[src/rtl/mul_acc_ctrl.sv]
// Dot-product accumulator behind a fixed-latency, non-stalling multiplier: issues are tagged through a
// valid/last delay line, matching products are summed, and one result is held on a valid/ready output.
module mul_acc_ctrl #(
   parameter int LATENCY = 5,
   parameter int PW      = 128,
   parameter int ACC_W   = 136,
   parameter int CNT_W   = 16
) (
   input  logic             clk,
   input  logic             reset,
   input  logic             issue_valid,
   input  logic             issue_last,
   output logic             issue_ready,
   input  logic [PW-1:0]    prod,
   output logic             out_valid,
   input  logic             out_ready,
   output logic [ACC_W-1:0] out_sum,
   output logic [CNT_W-1:0] out_count,
   output logic             out_ovf
);

   logic [LATENCY-1:0] vld_d;
   logic [LATENCY-1:0] lst_d;
   logic [ACC_W-1:0]   acc;
   logic [CNT_W-1:0]   cnt;
   logic               ovf;

   logic               issue_fire;
   logic               arrive;
   logic               arrive_last;
   logic               last_in_flight;
   logic [PW-1:0]      prod_m;
   logic [ACC_W:0]     sum_ext;
   logic [CNT_W-1:0]   cnt_inc;

   // A last in flight will need the result register, so new issues wait until it has landed.
   assign last_in_flight = |(vld_d & lst_d);
   assign issue_ready    = !((out_valid & !out_ready) | last_in_flight);
   assign issue_fire     = issue_valid & issue_ready;

   assign arrive      = vld_d[LATENCY-1];
   assign arrive_last = arrive & lst_d[LATENCY-1];
   assign prod_m      = arrive ? prod : '0;
   assign sum_ext     = {1'b0, acc} + {{(ACC_W + 1 - PW){1'b0}}, prod_m};
   assign cnt_inc     = cnt + CNT_W'(1);

   always_ff @(posedge clk) begin
      if (reset) begin
         vld_d <= '0;
         lst_d <= '0;
      end else begin
         vld_d <= {vld_d[LATENCY-2:0], issue_fire};
         lst_d <= {lst_d[LATENCY-2:0], issue_fire & issue_last};
      end
   end

   always_ff @(posedge clk) begin
      if (reset) begin
         acc       <= '0;
         cnt       <= '0;
         ovf       <= 1'b0;
         out_valid <= 1'b0;
         out_sum   <= '0;
         out_count <= '0;
         out_ovf   <= 1'b0;
      end else if (arrive_last) begin
         // Loading a new result also covers the case where the old one is consumed on this edge.
         out_sum   <= sum_ext[ACC_W-1:0];
         out_count <= cnt_inc;
         out_ovf   <= ovf | sum_ext[ACC_W];
         out_valid <= 1'b1;
         acc       <= '0;
         cnt       <= '0;
         ovf       <= 1'b0;
      end else begin
         if (arrive) begin
            acc <= sum_ext[ACC_W-1:0];
            cnt <= cnt_inc;
            ovf <= ovf | sum_ext[ACC_W];
         end
         if (out_valid && out_ready) begin
            out_valid <= 1'b0;
         end
      end
   end

endmodule

[config.mk]
export PLATFORM = asap7
export DESIGN_NAME = mul_acc_ctrl
export DESIGN_NICKNAME = d
export VERILOG_FILES = /design/src/rtl/mul_acc_ctrl.sv
export SDC_FILE = /design/constraint.sdc
export NUM_CORES = 1
export LEC_CHECK = 0
export ABC_AREA = 0
export BUFFER_PORTS_ARGS = -buffer_cell BUFx2_ASAP7_75t_R
export CAP_MARGIN = 5
export CORE_UTILIZATION = 39
export CORNER = WC
export CTS_CLUSTER_SIZE = 28
export DETAILED_ROUTE_END_ITERATION = 8
export SYNTH_ARGS = -nofsm -noshare
export SYNTH_HDL_FRONTEND = slang
export SYNTH_SLANG_ARGS = --single-unit
[constraint.sdc]
# times in ps, capacitances in fF
create_clock -name clk -period 1470 [get_ports clk]
set_input_delay 73.5 -clock clk [delete_from_list [all_inputs] [get_ports clk]]
set_output_delay 73.5 -clock clk [all_outputs]
set_load 2 [all_outputs]
[asap7_excerpts/config.mk]
# From asap7/config.mk (excerpt)
# A value set with ?= is a default, which the design's own settings replace.
export DONT_USE_CELLS          = *x1p*_ASAP7* *xp*_ASAP7*
export DONT_USE_CELLS          += SDF* ICG*
export IO_PLACER_H             ?= M4
export IO_PLACER_V             ?= M5
export MIN_ROUTING_LAYER       ?= M2
export MIN_CLK_ROUTING_LAYER   ?= M4
export MAX_ROUTING_LAYER       ?= M7
[asap7_excerpts/tech.lef]
# From asap7/lef/asap7_tech_1x_201209.lef (excerpt)
LAYER M2
  TYPE ROUTING ;
  DIRECTION HORIZONTAL ;
  WIDTH 0.018 ;
  PITCH 0.045 0.036 ;
END M2
LAYER M3
  TYPE ROUTING ;
  DIRECTION VERTICAL ;
  PITCH 0.036 ;
  WIDTH 0.018 ;
END M3
LAYER M4
  TYPE ROUTING ;
  DIRECTION HORIZONTAL ;
  PITCH 0.048 ;
  WIDTH 0.024 ;
END M4
LAYER M5
  TYPE ROUTING ;
  DIRECTION VERTICAL ;
  PITCH 0.048 ;
  WIDTH 0.024 ;
END M5
LAYER M6
  TYPE ROUTING ;
  DIRECTION HORIZONTAL ;
  PITCH 0.064 ;
  WIDTH 0.032 ;
END M6
LAYER M7
  TYPE ROUTING ;
  DIRECTION VERTICAL ;
  PITCH 0.064 ;
  WIDTH 0.032 ;
  TYPE ROUTING ;
  DIRECTION VERTICAL ;
END M7
# From asap7/lef/asap7sc7p5t_28_R_1x_220121a.lef (excerpt)
SITE asap7sc7p5t
  CLASS CORE ;
  SIZE 0.054 BY 0.270 ;
END asap7sc7p5t
[asap7_excerpts/setRC.tcl]
# From asap7/setRC.tcl (excerpt)
# Resistance in kohm and capacitance in fF, per um of wire. Final timing uses extracted values instead.
set_layer_rc -layer M2 -resistance 4.62311E-02 -capacitance 1.84542E-01
set_layer_rc -layer M3 -resistance 3.63251E-02 -capacitance 1.53955E-01
set_layer_rc -layer M4 -resistance 2.03083E-02 -capacitance 1.89434E-01
set_layer_rc -layer M5 -resistance 1.93005E-02 -capacitance 1.71593E-01
set_layer_rc -layer M6 -resistance 1.18619E-02 -capacitance 1.76146E-01
set_layer_rc -layer M7 -resistance 1.25311E-02 -capacitance 1.47030E-01
set_wire_rc -signal -resistance 3.23151E-02 -capacitance 1.73323E-01
set_wire_rc -clock -resistance 5.13971E-02 -capacitance 1.44549E-01
[asap7_excerpts/cells.lib]
/* Parts of the Liberty data used for synthesis and timing (excerpt, values as in the source).
   Cells: for some kinds of gate, the type with the most total area after synthesis of the first
   run. It also covers part of the worst setup path after synthesis of the first run. Some of that
   path's arcs have their delay table, in full. Of an arc's conditions, only those that set its
   delay on the path are kept. Units and nominal conditions, the same in each file, are given once.
   Other cells, attributes and tables are omitted. */
/* asap7/lib/NLDM/asap7sc7p5t_SEQ_RVT_SS_nldm_220123.lib */
library (asap7sc7p5t_SEQ_RVT_SS_nldm_220123) {
  delay_model : table_lookup;
  capacitive_load_unit (1,ff);
  leakage_power_unit : "1pW";
  time_unit : "1ps";
  voltage_unit : "1V";
  nom_temperature : 100;
  nom_voltage : 0.63;
  operating_conditions (PVT_0P63V_100C) {
    process : 1;
    temperature : 100;
    voltage : 0.63;
  }
  cell (DFFHQNx1_ASAP7_75t_R) {
    area : 0.2916;
    leakage_power () {
      value : 3148.24;
    }
    pin (QN) {
      direction : output;
      function : "IQN";
    }
    pin (CLK) {
      direction : input;
      capacitance : 0.446638;
    }
    pin (D) {
      direction : input;
      capacitance : 0.524726;
    }
    ff (IQN,IQNN) {
      clocked_on : "CLK";
      next_state : "!D";
    }
  }
}
/* asap7/lib/NLDM/asap7sc7p5t_SIMPLE_RVT_SS_nldm_211120.lib.gz */
library (asap7sc7p5t_SIMPLE_RVT_SS_nldm_211120) {
  lu_table_template (delay_template_7x7_x1) {
    variable_1 : input_net_transition;
    variable_2 : total_output_net_capacitance;
  }
  cell (AND2x2_ASAP7_75t_R) {
    area : 0.08748;
    leakage_power () {
      value : 2258.46;
    }
    pin (Y) {
      direction : output;
      function : "(A * B)";
    }
    pin (A) {
      direction : input;
      capacitance : 0.447496;
    }
    pin (B) {
      direction : input;
      capacitance : 0.490388;
    }
  }
  cell (NOR2x1_ASAP7_75t_R) {
    area : 0.08748;
    pin (Y) {
      direction : output;
      function : "(!A * !B)";
      timing () {
        related_pin : "B";
        timing_sense : negative_unate;
        timing_type : combinational;
        cell_rise (delay_template_7x7_x1) {
          index_1 ("5, 10, 20, 40, 80, 160, 320");
          index_2 ("0.72, 1.44, 2.88, 5.76, 11.52, 23.04, 46.08");
          values ( \
            "12.1889, 16.9342, 26.1668, 44.5129, 81.1016, 154.208, 300.317", \
            "13.4956, 18.2622, 27.5688, 45.9378, 82.7083, 155.675, 301.895", \
            "16.5138, 21.2471, 30.6211, 48.9933, 85.4895, 158.619, 304.702", \
            "20.4932, 26.8619, 36.9603, 55.316, 91.9271, 164.929, 310.919", \
            "25.4163, 33.7926, 47.462, 68.3238, 104.858, 177.894, 323.032", \
            "30.898, 42.3245, 60.5409, 88.2329, 130.883, 203.894, 349.498", \
            "36.5327, 51.5052, 75.9461, 112.316, 169.817, 256.109, 400.973" \
          );
        }
      }
    }
    pin (A) {
      direction : input;
      capacitance : 0.940205;
    }
    pin (B) {
      direction : input;
      capacitance : 0.955654;
    }
  }
  cell (OR3x1_ASAP7_75t_R) {
    area : 0.08748;
    pin (Y) {
      direction : output;
      function : "(A) + (B) + (C)";
      timing () {
        related_pin : "A";
        timing_sense : positive_unate;
        timing_type : combinational;
        cell_fall (delay_template_7x7_x1) {
          index_1 ("5, 10, 20, 40, 80, 160, 320");
          index_2 ("0.72, 1.44, 2.88, 5.76, 11.52, 23.04, 46.08");
          values ( \
            "40.2782, 45.7847, 54.8203, 70.3233, 98.9317, 154.837, 266.233", \
            "41.0128, 46.5391, 55.5728, 71.062, 99.6926, 155.596, 266.997", \
            "43.2267, 48.7517, 57.772, 73.2835, 101.901, 157.831, 269.216", \
            "48.7704, 54.2611, 63.2867, 78.7947, 107.433, 163.352, 274.741", \
            "58.1873, 64.1409, 73.3708, 89.0467, 117.685, 173.83, 285.179", \
            "71.2779, 77.2032, 86.6937, 102.781, 132.016, 187.896, 299.295", \
            "89.822, 96.1613, 106.068, 122.492, 151.865, 208.502, 320.693" \
          );
        }
      }
    }
    pin (A) {
      direction : input;
      capacitance : 0.549179;
    }
    pin (B) {
      direction : input;
      capacitance : 0.510903;
    }
    pin (C) {
      direction : input;
      capacitance : 0.511424;
    }
  }
  cell (XNOR2x2_ASAP7_75t_R) {
    area : 0.16038;
    leakage_power () {
      value : 3279.96;
    }
    pin (Y) {
      direction : output;
      function : "(A * B) + (!A * !B)";
      timing () {
        related_pin : "B";
        timing_sense : negative_unate;
        timing_type : combinational;
        when : "!A";
        cell_fall (delay_template_7x7_x1) {
          index_1 ("5, 10, 20, 40, 80, 160, 320");
          index_2 ("1.44, 2.88, 5.76, 11.52, 23.04, 46.08, 92.16");
          values ( \
            "51.3078, 56.915, 65.9731, 81.4372, 110.101, 166.17, 277.841", \
            "52.9318, 58.5412, 67.5719, 83.0683, 111.733, 167.797, 279.48", \
            "55.9515, 61.5495, 70.5937, 86.0931, 114.759, 170.833, 282.501", \
            "61.3654, 66.9726, 76.0082, 91.496, 120.165, 176.244, 287.913", \
            "69.093, 74.6678, 83.7015, 99.2027, 127.833, 183.915, 295.574", \
            "80.7825, 86.3606, 95.3609, 110.77, 139.363, 195.42, 307.062", \
            "97.6364, 103.203, 112.251, 127.734, 156.332, 212.305, 323.952" \
          );
        }
      }
    }
    pin (A) {
      direction : input;
      capacitance : 0.902191;
    }
    pin (B) {
      direction : input;
      capacitance : 0.858791;
    }
  }
}
The excerpt's cells in the synthesized netlist of the first run
cells by type
  cell              count  area of all instances (um2)
  DFFHQNx1          317    92.437
  XNOR2x2           354    56.775
  AND2x2            636    55.637
  NOR2x1            235    20.558
  OR3x1             74     6.474
  other types (40)  2461   232.711
  total             4077   464.592

Worst setup path after synthesis of the first run, arc by arc
No wires, ideal clock.

start of the path
  path type = register to register
  clock arrival at the launching flip-flop = 0.0 ps

arc by arc
  cell      pins       transitions   input slew (ps)  fanout  load capacitance (fF)  cell delay (ps)
  DFFHQNx1  CLK to QN  rise to fall  0.0              1       1.12                   71.7
  BUFx6f    A to Y     fall to fall  35.8             7       5.26                   37.1
  OR3x1     A to Y     fall to fall  16.7             3       1.91                   51.0
  OR2x2     B to Y     fall to fall  31.5             6       3.78                   50.3
  OR3x1     C to Y     fall to fall  29.9             4       2.39                   59.6
  OR2x2     B to Y     fall to fall  36.3             1       1.12                   42.7
  BUFx6f    A to Y     fall to fall  16.7             7       4.64                   29.7
  OR3x1     C to Y     fall to fall  15.2             7       4.64                   69.4
  OR3x1     C to Y     fall to fall  57.2             4       2.40                   64.2
  OR2x2     B to Y     fall to fall  36.4             1       1.12                   42.7
  BUFx6f    A to Y     fall to fall  16.6             7       4.64                   29.7
  OR3x1     C to Y     fall to fall  15.2             4       2.43                   57.0
  NOR2x1    B to Y     fall to rise  36.6             2       1.36                   25.3
  XNOR2x2   B to Y     rise to fall  33.2             1       0.48                   55.8
  OA211x2   A2 to Y    fall to fall  14.3             1       1.12                   49.7
  BUFx6f    A to Y     fall to fall  22.9             1       0.52                   27.0

at the end point
  arrival = 762.9 ps
  required time = 1462.1 ps
  setup slack = 699.2 ps

==> results of run 1 <==
## synthesized netlist by cell type
master | instances | area share
AND2x2 | 636 | 0.12
INVx1 | 372 | 0.035
XNOR2x2 | 354 | 0.12
DFFHQNx1 | 317 | 0.20
BUFx2 | 304 | 0.048
AO21x1 | 297 | 0.056
NOR2x1 | 235 | 0.044
NAND2x1 | 222 | 0.042
OA21x2 | 208 | 0.046
OA211x2 | 182 | 0.046
AO32x1 | 131 | 0.033
OAI21x1 | 126 | 0.032
AO22x1 | 115 | 0.032
OR2x2 | 100 | 0.019
AND3x1 | 90 | 0.017
OR3x1 | 74 | 0.014
AOI21x1 | 51 | 0.013
MAJx2 | 36 | 0.010
AO221x1 | 25 | 0.0078
BUFx3 | 22 | 0.0041
AND4x1 | 17 | 0.0037
AOI22x1 | 17 | 0.0053
OR4x1 | 16 | 0.0035
XOR2x2 | 14 | 0.0048
OAI22x1 | 12 | 0.0038
AO211x2 | 11 | 0.0055
AO31x2 | 11 | 0.0055
OA22x2 | 10 | 0.0031
OA31x2 | 9 | 0.0042
AOI221x1 | 8 | 0.0035
BUFx6f | 8 | 0.0025
AOI211x1 | 6 | 0.0023
NAND3x1 | 6 | 0.0021
XNOR2x1 | 6 | 0.0023
AO33x2 | 5 | 0.0016
NOR3x1 | 5 | 0.0017
BUFx4f | 4 | 0.0010
AND5x1 | 3 | 0.00075
OR5x1 | 3 | 0.00075
AO222x2 | 2 | 0.00075
OA221x2 | 2 | 0.0010
OA222x2 | 2 | 0.00075
INVx3 | 1 | 0.00016
NOR2x2 | 1 | 0.00031
OA33x2 | 1 | 0.00031
## how the worst min path moves through the flow
stage	endpoint	startpoint	cells after the start
after floorplan	ovf$_SDFFE_PP0P_	ovf$_SDFFE_PP0P_	1
after global placement	ovf$_SDFFE_PP0P_	ovf$_SDFFE_PP0P_	1
after detailed placement	ovf$_SDFFE_PP0P_	ovf$_SDFFE_PP0P_	1
after CTS	lst_d[0]$_SDFF_PP0_	issue_last	4
after global routing	lst_d[0]$_SDFF_PP0_	issue_last	4
final	lst_d[0]$_SDFF_PP0_	issue_last	4
## layer usage
metal	GRT usage	part of all wire	vias up	wire length, µm
M7	0	0	-	0
M6	0	0	0	0
M5	0.0241	0.035	2	452
M4	0.0228	0.084	246	1070
M3	0.229	0.49	1778	6270
M2	0.255	0.39	20100	4980
M1	-	-	13800	-
## registers in the layout, indices dropped and copies added (netlist names)
name	cells
vld_d	5
out_sum	136
out_ovf	1
acc	136
lst_d	5
ovf	1
out_valid	1
out_count	16
cnt	16
## cell type report
| cell class | count | area share |
|---|---|---|
| Clock inverter | 3 | 0.00160 |
| Sequential cell | 317 | 0.192 |
| Inverter | 373 | 0.0342 |
| Timing Repair Buffer | 315 | 0.0488 |
| Multi-Input combinational cell | 3049 | 0.684 |
| Clock buffer | 37 | 0.0210 |
| Tap cell | 318 | 0.0192 |
## power groups by stage
stage	logic (mW)	registers, mW	clock network (mW)
after global routing	0.0553	0.204	0.206
after global placement	0.0526	0.211	0
after floorplan	0.0462	0.211	0
after detailed placement	0.0526	0.211	0
after CTS	0.0530	0.205	0.199
final	0.0531	0.205	0.196
## critical path: stages, from the launching register on
cell and delay (ps):
DFFHQNx3 187, INVx11 110, BUFx5 151, OAI21x1 36, AO32x1 66, AND2x2 41, AND2x2 36, AO221x1 54
AND2x2 36, OR3x1 70, AO32x1 62, AO221x1 54, AO32x1 66, XNOR2x1 38, OA21x2 37
## metrics by stage
| stage | utilization | cells |
|---|---|---|
| floorplan | - | 4077 |
| global placement | 0.399 | 4363 |
| detailed placement | 0.399 | 4363 |
| CTS | 0.409 | 4412 |
| global route | 0.409 | 4412 |
| finish | 0.409 | 4412 |
## cells by family (layout without fill, tap and decap cells)
logic type      after synthesis  in the layout  share of synthesized area
buf+inv                     711            728                     0.0905
flops                       317            317                      0.199
fa+ha+maj                    36             36                     0.0102
simple gates               1408           1408                      0.268
xor+xnor                    374            374                      0.129
compound gates             1231           1231                      0.303
==> results.sh, run 1 <==
export IMPL_die_x_um=36.5
export IMPL_crit_arrival_ps=1269
export IMPL_nets=4211
export IMPL_hold_violations=0
export IMPL_p_switching_mw=0.107
export IMPL_r2r_end="out_sum[135]$_SDFFE_PP0P_"
export IMPL_period_minus_slack_ps=1139
export IMPL_grt_pass1_wl_um=18400
export IMPL_p_clk_frac=0.432
export IMPL_syn_area_um2=465
export IMPL_port_buffers=287
export IMPL_min_period_over_period=0.775
export IMPL_post_dp_cell_area_um2=471
export IMPL_start_util=0.393
export IMPL_skew_ps=18.0
export IMPL_dieArea_um2=1330
export IMPL_vias_per_cell=8.15
export IMPL_p_int_mw=0.339
export IMPL_antenna_left=0
export IMPL_wl_per_cell_um=2.89
export IMPL_clockRootBuffer="BUFx8"
export IMPL_peakVddDrop_uv=596
export IMPL_initialDrtViolationCount=723
export IMPL_timing_rr_start="vld_d[4]$_SDFF_PP0_"
export IMPL_preCtsSetupSlack_ps=392
export IMPL_reg2reg_depth=14
export IMPL_via_count=35900
export IMPL_tns_ps=0
export IMPL_drv_cap=0
export IMPL_clock_sinks=317
export IMPL_startpoint_type="flop"
export IMPL_postSynthCellCount=4077
export IMPL_critPathMaxFanout=135
export IMPL_slew_viol_final=0
export IMPL_mostFrequentLayoutCell="AND2x2"
export IMPL_cts_hold_buf=9
export IMPL_powerDensity_nw_per_um2=939
export IMPL_ys_warnings_count=1
export IMPL_dp_hpwl_um=10200
export IMPL_cts_max_path_buffers=3
export IMPL_cp_endpoint="out_sum[135]$_SDFFE_PP0P_"
export IMPL_std_cell_rows=127
export IMPL_share_comb_of_total_power=0.117
export IMPL_worst_slack_ps=331
export IMPL_firstDrtPassIters=4
export IMPL_relSlewSlack=0.0177
export IMPL_synth_fp_nets=4210
export IMPL_required_ps=1599
export IMPL_ios=288
export IMPL_numCtsBuffers=22
export IMPL_fill_cells=6288
export IMPL_syn_to_final_growth_pct=3.91
export IMPL_routed_wl_um=12800
export IMPL_max_freq_ghz=0.878
export IMPL_rrSetupSlack_ps=331
export IMPL_final_area_um2=483
export IMPL_setup_violations=0
export IMPL_routabilityCongestion=0.633
export IMPL_yosysUniqueCellTypes=45
export IMPL_die_h_um=36.5
export IMPL_end_kind="flop"
export IMPL_clk_transition_reported_paths_ps=24
export IMPL_core_um2=1180
export IMPL_grt_pass1_vias=31200
export IMPL_hold_ws_ps=17.4
export IMPL_grt_start_max_net_pins=136
export IMPL_hold_path_class="in2reg"
export IMPL_antenna_cells=0
export IMPL_timing_worst_setup_path_type="reg2reg"
export IMPL_crit_start="vld_d[4]$_SDFF_PP0_"
export IMPL_synth_seq_area_share=0.199
export IMPL_clk_latency_ps=143
export IMPL_multiInputGateArea_um2=330
export IMPL_drc=0
export IMPL_overflow=0
export IMPL_cts_htree_levels=1
export IMPL_seqPwrFrac=0.451
export IMPL_synth_seq_cells=317
export IMPL_drive_gt1_frac=0.474
export IMPL_total_leakage_power_nw=7200
export IMPL_register_area_um2=92.5
export IMPL_grt_util_all_layers=0.110
export IMPL_cts_tree="built"
export IMPL_outcome="finished, final reports clean"
export IMPL_post_cts_resized=0
export IMPL_postSynthAreaPerCell_um2=0.114
export IMPL_postCtsSetupBuffers=0
export IMPL_total_power_mw=0.453
export IMPL_tightest_slew_ps=314
export IMPL_swShare=0.237
export IMPL_rsz0062_at_grt="no"
export IMPL_final_cell_mix="AND2x2, INVx1, XNOR2x2"
(Power assumes the default switching activity.)
==> inputs of run 2 (changes only) <==
==> constraint.sdc (replaced) <==
# times in ps, capacitances in fF
create_clock -name clk -period 1100 [get_ports clk]
set_input_delay 55 -clock clk [delete_from_list [all_inputs] [get_ports clk]]
set_output_delay 55 -clock clk [all_outputs]
set_load 2 [all_outputs]
==> run 2 against run 1 <==
Critical path type unchanged. Die area unchanged. Global-route usage about the same. Largest cell class unchanged. Sequential power increased by 33%. Power increased by 29%. Wire length increased by 0.26%. Via count decreased by 0.20%. Sequential share of layout area about the same. Worst setup slack got worse by 200 ps. Clock power increased by 23%. Fmax increased by 17%. Non-clock buffer count increased by 17.
==> results.sh, run 2 (synthesized netlist as in run 1, its figures left out) <==
export IMPL_largestRegisters="acc (136), out_sum (136)"
export IMPL_peakVddDrop_uv=840
export IMPL_grt_pass1_vias=31200
export IMPL_wl_m4_um=1070
export IMPL_register_area_um2=92.5
export IMPL_skew_ps=18.6
export IMPL_end_kind="flop"
export IMPL_slew_viol_final=0
export IMPL_worstHoldPathCells=5
export IMPL_hold_violations=0
export IMPL_die_h_um=36.5
export IMPL_total_power_mw=0.584
export IMPL_port_buffers=287
export IMPL_ios=288
export IMPL_grt_start_max_net_pins=141
export IMPL_cts_htree_levels=1
export IMPL_final_cell_mix="AND2x2, INVx1, XNOR2x2"
export IMPL_required_ps=1222
export IMPL_final_area_um2=484
export IMPL_clk_latency_ps=144
export IMPL_dp_hpwl_um=10300
export IMPL_grt_pass1_wl_um=18400
export IMPL_multiInputGateArea_um2=330
export IMPL_cts_max_path_buffers=3
export IMPL_antenna_cells=0
export IMPL_critPathMaxFanout=86
export IMPL_post_cts_resized=0
export IMPL_nets=4228
export IMPL_cts_tree="built"
export IMPL_preCtsSetupSlack_ps=190
export IMPL_vias_per_cell=8.10
export IMPL_dieArea_um2=1330
export IMPL_max_freq_ghz=1.03
export IMPL_start_util=0.393
export IMPL_routed_wl_um=12800
export IMPL_period_minus_slack_ps=973
export IMPL_overflow=0
export IMPL_tns_ps=0
export IMPL_fill_cells=6251
export IMPL_reg2reg_depth=14
export IMPL_wirelength_m2_um=5040
export IMPL_core_um2=1180
export IMPL_outcome="finished, final reports clean"
export IMPL_postLayoutCoreUtil=0.410
export IMPL_syn_to_final_growth_pct=4.13
export IMPL_crit_arrival_ps=1095
export IMPL_m3WireLength_um=6310
export IMPL_clk_transition_reported_paths_ps=24
export IMPL_initialDrtViolationCount=748
export IMPL_hold_path_class="in2reg"
export IMPL_antenna_left=0
export IMPL_tightest_slew_ps=286
export IMPL_grt_util_all_layers=0.110
export IMPL_drive_gt1_frac=0.477
export IMPL_drc=0
export IMPL_startpoint_type="flop"
export IMPL_clockRootBuffer="BUFx8"
export IMPL_total_leakage_power_nw=7260
export IMPL_wl_per_cell_um=2.89
export IMPL_worst_slack_ps=127
export IMPL_relSlewSlack=0.106
export IMPL_die_x_um=36.5
export IMPL_drv_cap=0
export IMPL_post_dp_cell_area_um2=473
export IMPL_timing_worst_setup_path_type="reg2reg"
export IMPL_min_period_over_period=0.884
export IMPL_firstDrtPassIters=4
export IMPL_clock_sinks=317
export IMPL_routabilityCongestion=0.619
export IMPL_rsz0062_at_grt="no"
export IMPL_std_cell_rows=127
export IMPL_postCtsSetupBuffers=0
export IMPL_numCtsBuffers=22
export IMPL_cts_hold_buf=13
export IMPL_powerDensity_nw_per_um2=1210
export IMPL_mostFrequentLayoutCell="AND2x2"
export IMPL_setup_violations=0
export IMPL_via_count=35900
==> run 2: per-stage QoR <==
stage,hold slack (ps),instances
after floorplan,60.0,4077
after detailed placement,77.6,4375
after global placement,76.6,4375
after CTS,3.08,4428
after global routing,7.26,4429
final,16.1,4429
==> run 2: cell type report <==
cell class | instances | share of cell area
Multi-Input combinational cell | 3049 | 0.682
Inverter | 373 | 0.0341
Tap cell | 318 | 0.0192
Sequential cell | 317 | 0.191
Clock inverter | 3 | 0.00160
Timing Repair Buffer | 332 | 0.0529
Clock buffer | 37 | 0.0187
==> run 2: power by group <==
| group | switching, mW | internal, mW |
|---|---|---|
| sequential | 0.00158 | 0.271 |
| combinational | 0.0350 | 0.0281 |
| clock | 0.106 | 0.135 |
==> run 2: final timing paths <==
path,start,endpoint,slack [ps]
setup / recovery,vld_d[4]$_SDFF_PP0_,acc[111]$_SDFFE_PP0P_,127
hold / removal,issue_valid,vld_d[0]$_SDFF_PP0_,16
setup reg to reg,vld_d[4]$_SDFF_PP0_,acc[111]$_SDFFE_PP0P_,127
hold reg to reg,ovf$_SDFFE_PP0P_,ovf$_SDFFE_PP0P_,77
==> run 2: metal layers <==
layer,vias up,global-route usage,part of all wire
M2,20000,0.255,0.39
M1,13800,-,-
M4,243,0.0244,0.084
M6,0,0,0
M7,-,0,0
M5,2,0.0200,0.029
M3,1780,0.232,0.49
==> run 2: worst max-delay path: stages, from the launching register on <==
cell and delay, ps:
DFFHQNx3 132, INVx11 52, BUFx24 69, BUFx3 74, AO32x1 66, AND4x1 66, AND3x1 47, AND2x2 31
AO221x1 60, NAND3x1 33, NAND2x1 42, AO21x1 69, AO21x1 59, XNOR2x2 61, AND2x2 30
==> inputs of run 3 (changes only) <==
==> constraint.sdc (replaced) <==
# times in ps, capacitances in fF
create_clock -name clk -period 1120 [get_ports clk]
set_input_delay 56 -clock clk [delete_from_list [all_inputs] [get_ports clk]]
set_output_delay 56 -clock clk [all_outputs]
set_load 2 [all_outputs]
==> run 3 against run 2 <==
Non-clock buffer count shrank 6. Clock skew grew 0.21 ps. Critical path depth is the same. Clock-buffer cell count shrank 5. Register-to-register slack gained 3 ps. Wire length grew 1.6%. Combinational power shrank 2%. Global-route usage grew 0.17 points. Design area shrank 0.13%. Largest power group unchanged.
==> results.sh, run 3 (synthesized netlist as in run 1, its figures left out) <==
export IMPL_outcome="finished, final reports clean"
export IMPL_max_freq_ghz=1.01
export IMPL_hold_path_class="in2reg"
export IMPL_m3WireLength_um=6230
export IMPL_peakVddDrop_uv=867
export IMPL_grt_start_max_net_pins=115
export IMPL_core_um2=1180
export IMPL_crit_chain="INVx11 -> BUFx6f -> OAI21x1 -> AO32x1 -> AND2x2 -> AND2x2 -> AO221x1 -> AND2x2 -> OR3x1 -> AO32x1 -> AO221x1 -> AO32x1 -> XNOR2x1 -> OA21x2"
export IMPL_startpoint_type="flop"
export IMPL_die_h_um=36.5
export IMPL_start_util=0.393
export IMPL_cpMaxStageDelayCell="DFFHQNx3"
export IMPL_end_kind="flop"
export IMPL_numCtsBuffers=22
export IMPL_multiInputGateArea_um2=330
export IMPL_cpPeakStageDelay_ps=130
export IMPL_register_area_um2=92.5
export IMPL_rsz0062_at_grt="no"
export IMPL_critPathMaxFanout=114
export IMPL_grt_pass1_vias=30900
export IMPL_ios=288
export IMPL_fill_cells=6312
export IMPL_total_leakage_power_nw=7230
export IMPL_skew_ps=18.8
export IMPL_crit_start="vld_d[4]$_SDFF_PP0_"
export IMPL_min_period_over_period=0.884
export IMPL_setup_violations=0
export IMPL_largestRegisters="acc (136), out_sum (136)"
export IMPL_cts_htree_levels=1
export IMPL_final_cell_mix="AND2x2, INVx1, XNOR2x2"
export IMPL_clk_transition_reported_paths_ps=23
export IMPL_vias_per_cell=8.19
export IMPL_drive_gt1_frac=0.476
export IMPL_overflow=0
export IMPL_drc=0
export IMPL_relSlewSlack=0.0735
export IMPL_hold_violations=0
export IMPL_min_from="issue_valid"
export IMPL_antenna_cells=0
export IMPL_cts_tree="built"
export IMPL_std_cell_rows=127
export IMPL_timing_worst_setup_path_type="reg2reg"
export IMPL_clk_latency_ps=143
export IMPL_cts_max_path_buffers=3
export IMPL_wirelength_m2_um=5160
export IMPL_antenna_left=0
export IMPL_drv_cap=0
export IMPL_cpLargestDelayFamily="compound AO/OA/AOI/OAI gates"
export IMPL_dp_hpwl_um=10400
export IMPL_grt_pass1_wl_um=18700
export IMPL_die_x_um=36.5
export IMPL_crit_arrival_ps=1113
export IMPL_wl_m4_um=1150
export IMPL_via_count=36200
export IMPL_tns_ps=0
export IMPL_grt_util_all_layers=0.112
export IMPL_tightest_slew_ps=296
export IMPL_port_buffers=287
export IMPL_powerDensity_nw_per_um2=1200
export IMPL_initialDrtViolationCount=864
export IMPL_mostFrequentLayoutCell="AND2x2"
export IMPL_worst_path_buf_inv=2
export IMPL_timing_rr_start="vld_d[4]$_SDFF_PP0_"
export IMPL_clock_sinks=317
export IMPL_routabilityCongestion=0.629
export IMPL_firstDrtPassIters=6
export IMPL_syn_to_final_growth_pct=4.00
export IMPL_total_power_mw=0.579
export IMPL_period_minus_slack_ps=990
export IMPL_nets=4222
export IMPL_dieArea_um2=1330
export IMPL_clockRootBuffer="BUFx8"
export IMPL_required_ps=1243
export IMPL_routed_wl_um=13000
export IMPL_wl_per_cell_um=2.94
export IMPL_slew_viol_final=0
-- run 3: cell count changes in the layout (fill, tap and decap cells not counted) --
cell    change
BUFx2       -8
BUFx3       +1
BUFx4f      -3
BUFx5       +1
BUFx6f      -2
INVx3       +4
INVx6       +1
-- run 3: layer usage --
layer | vias to the layer above | track usage
M7 | - | 0
M6 | 0 | 0
M5 | 6 | 0.0249
M4 | 278 | 0.0236
M3 | 1891 | 0.227
M2 | 20300 | 0.266
M1 | 13800 | -
-- run 3: final cells by class --
cell class	instances	area share
Multi-Input combinational cell	3049	0.683
Sequential cell	317	0.191
Timing Repair Buffer	326	0.0511
Inverter	373	0.0342
Tap cell	318	0.0192
Clock buffer	32	0.0185
Clock inverter	8	0.00244
-- run 3: worst min-delay path, stage by stage --
cell and delay [ps]:
BUFx2 23, BUFx2 26, BUFx2 26, AND3x1 23
BUFx2 28
-- run 3: through the flow --
step / instances / hold slack, ps / utilization / setup WS (ps) / cell area, µm²
final: 4423 / 20.1 / 0.409 / 130 / 483
after global routing: 4423 / 10.7 / 0.409 / 115 / 483
after CTS: 4423 / 7.13 / 0.409 / 170 / 483
after detailed placement: 4371 / 77.5 / 0.400 / 177 / 472
after global placement: 4371 / 76.6 / 0.400 / 188 / 472
after floorplan: 4077 / 61.0 / - / 349 / 465
-- run 3: final timing paths --
| path | slack [ps] | cells past startpoint | end |
|---|---|---|---|
| worst max-delay path | 130 | 14 | out_sum[135]$_SDFFE_PP0P_ |
| worst max register to register | 130 | 14 | out_sum[135]$_SDFFE_PP0P_ |
| worst min register to register | 74 | 1 | vld_d[1]$_SDFF_PP0_ |
| worst min-delay path | 20 | 5 | vld_d[0]$_SDFF_PP0_ |
-- run 3: power breakdown --
group          switching (mW)  internal [mW]
clock                   0.107          0.135
combinational          0.0344         0.0275
sequential            0.00156          0.266
total                   0.143          0.429
-- run 3: timing repair --
| item | CTS | global route |
|---|---|---|
| resized for setup | 0 | 0 |
| hold endpoints to repair | 11 | 0 |
| setup buffers | 0 | 0 |
| hold buffers | 12 | 0 |
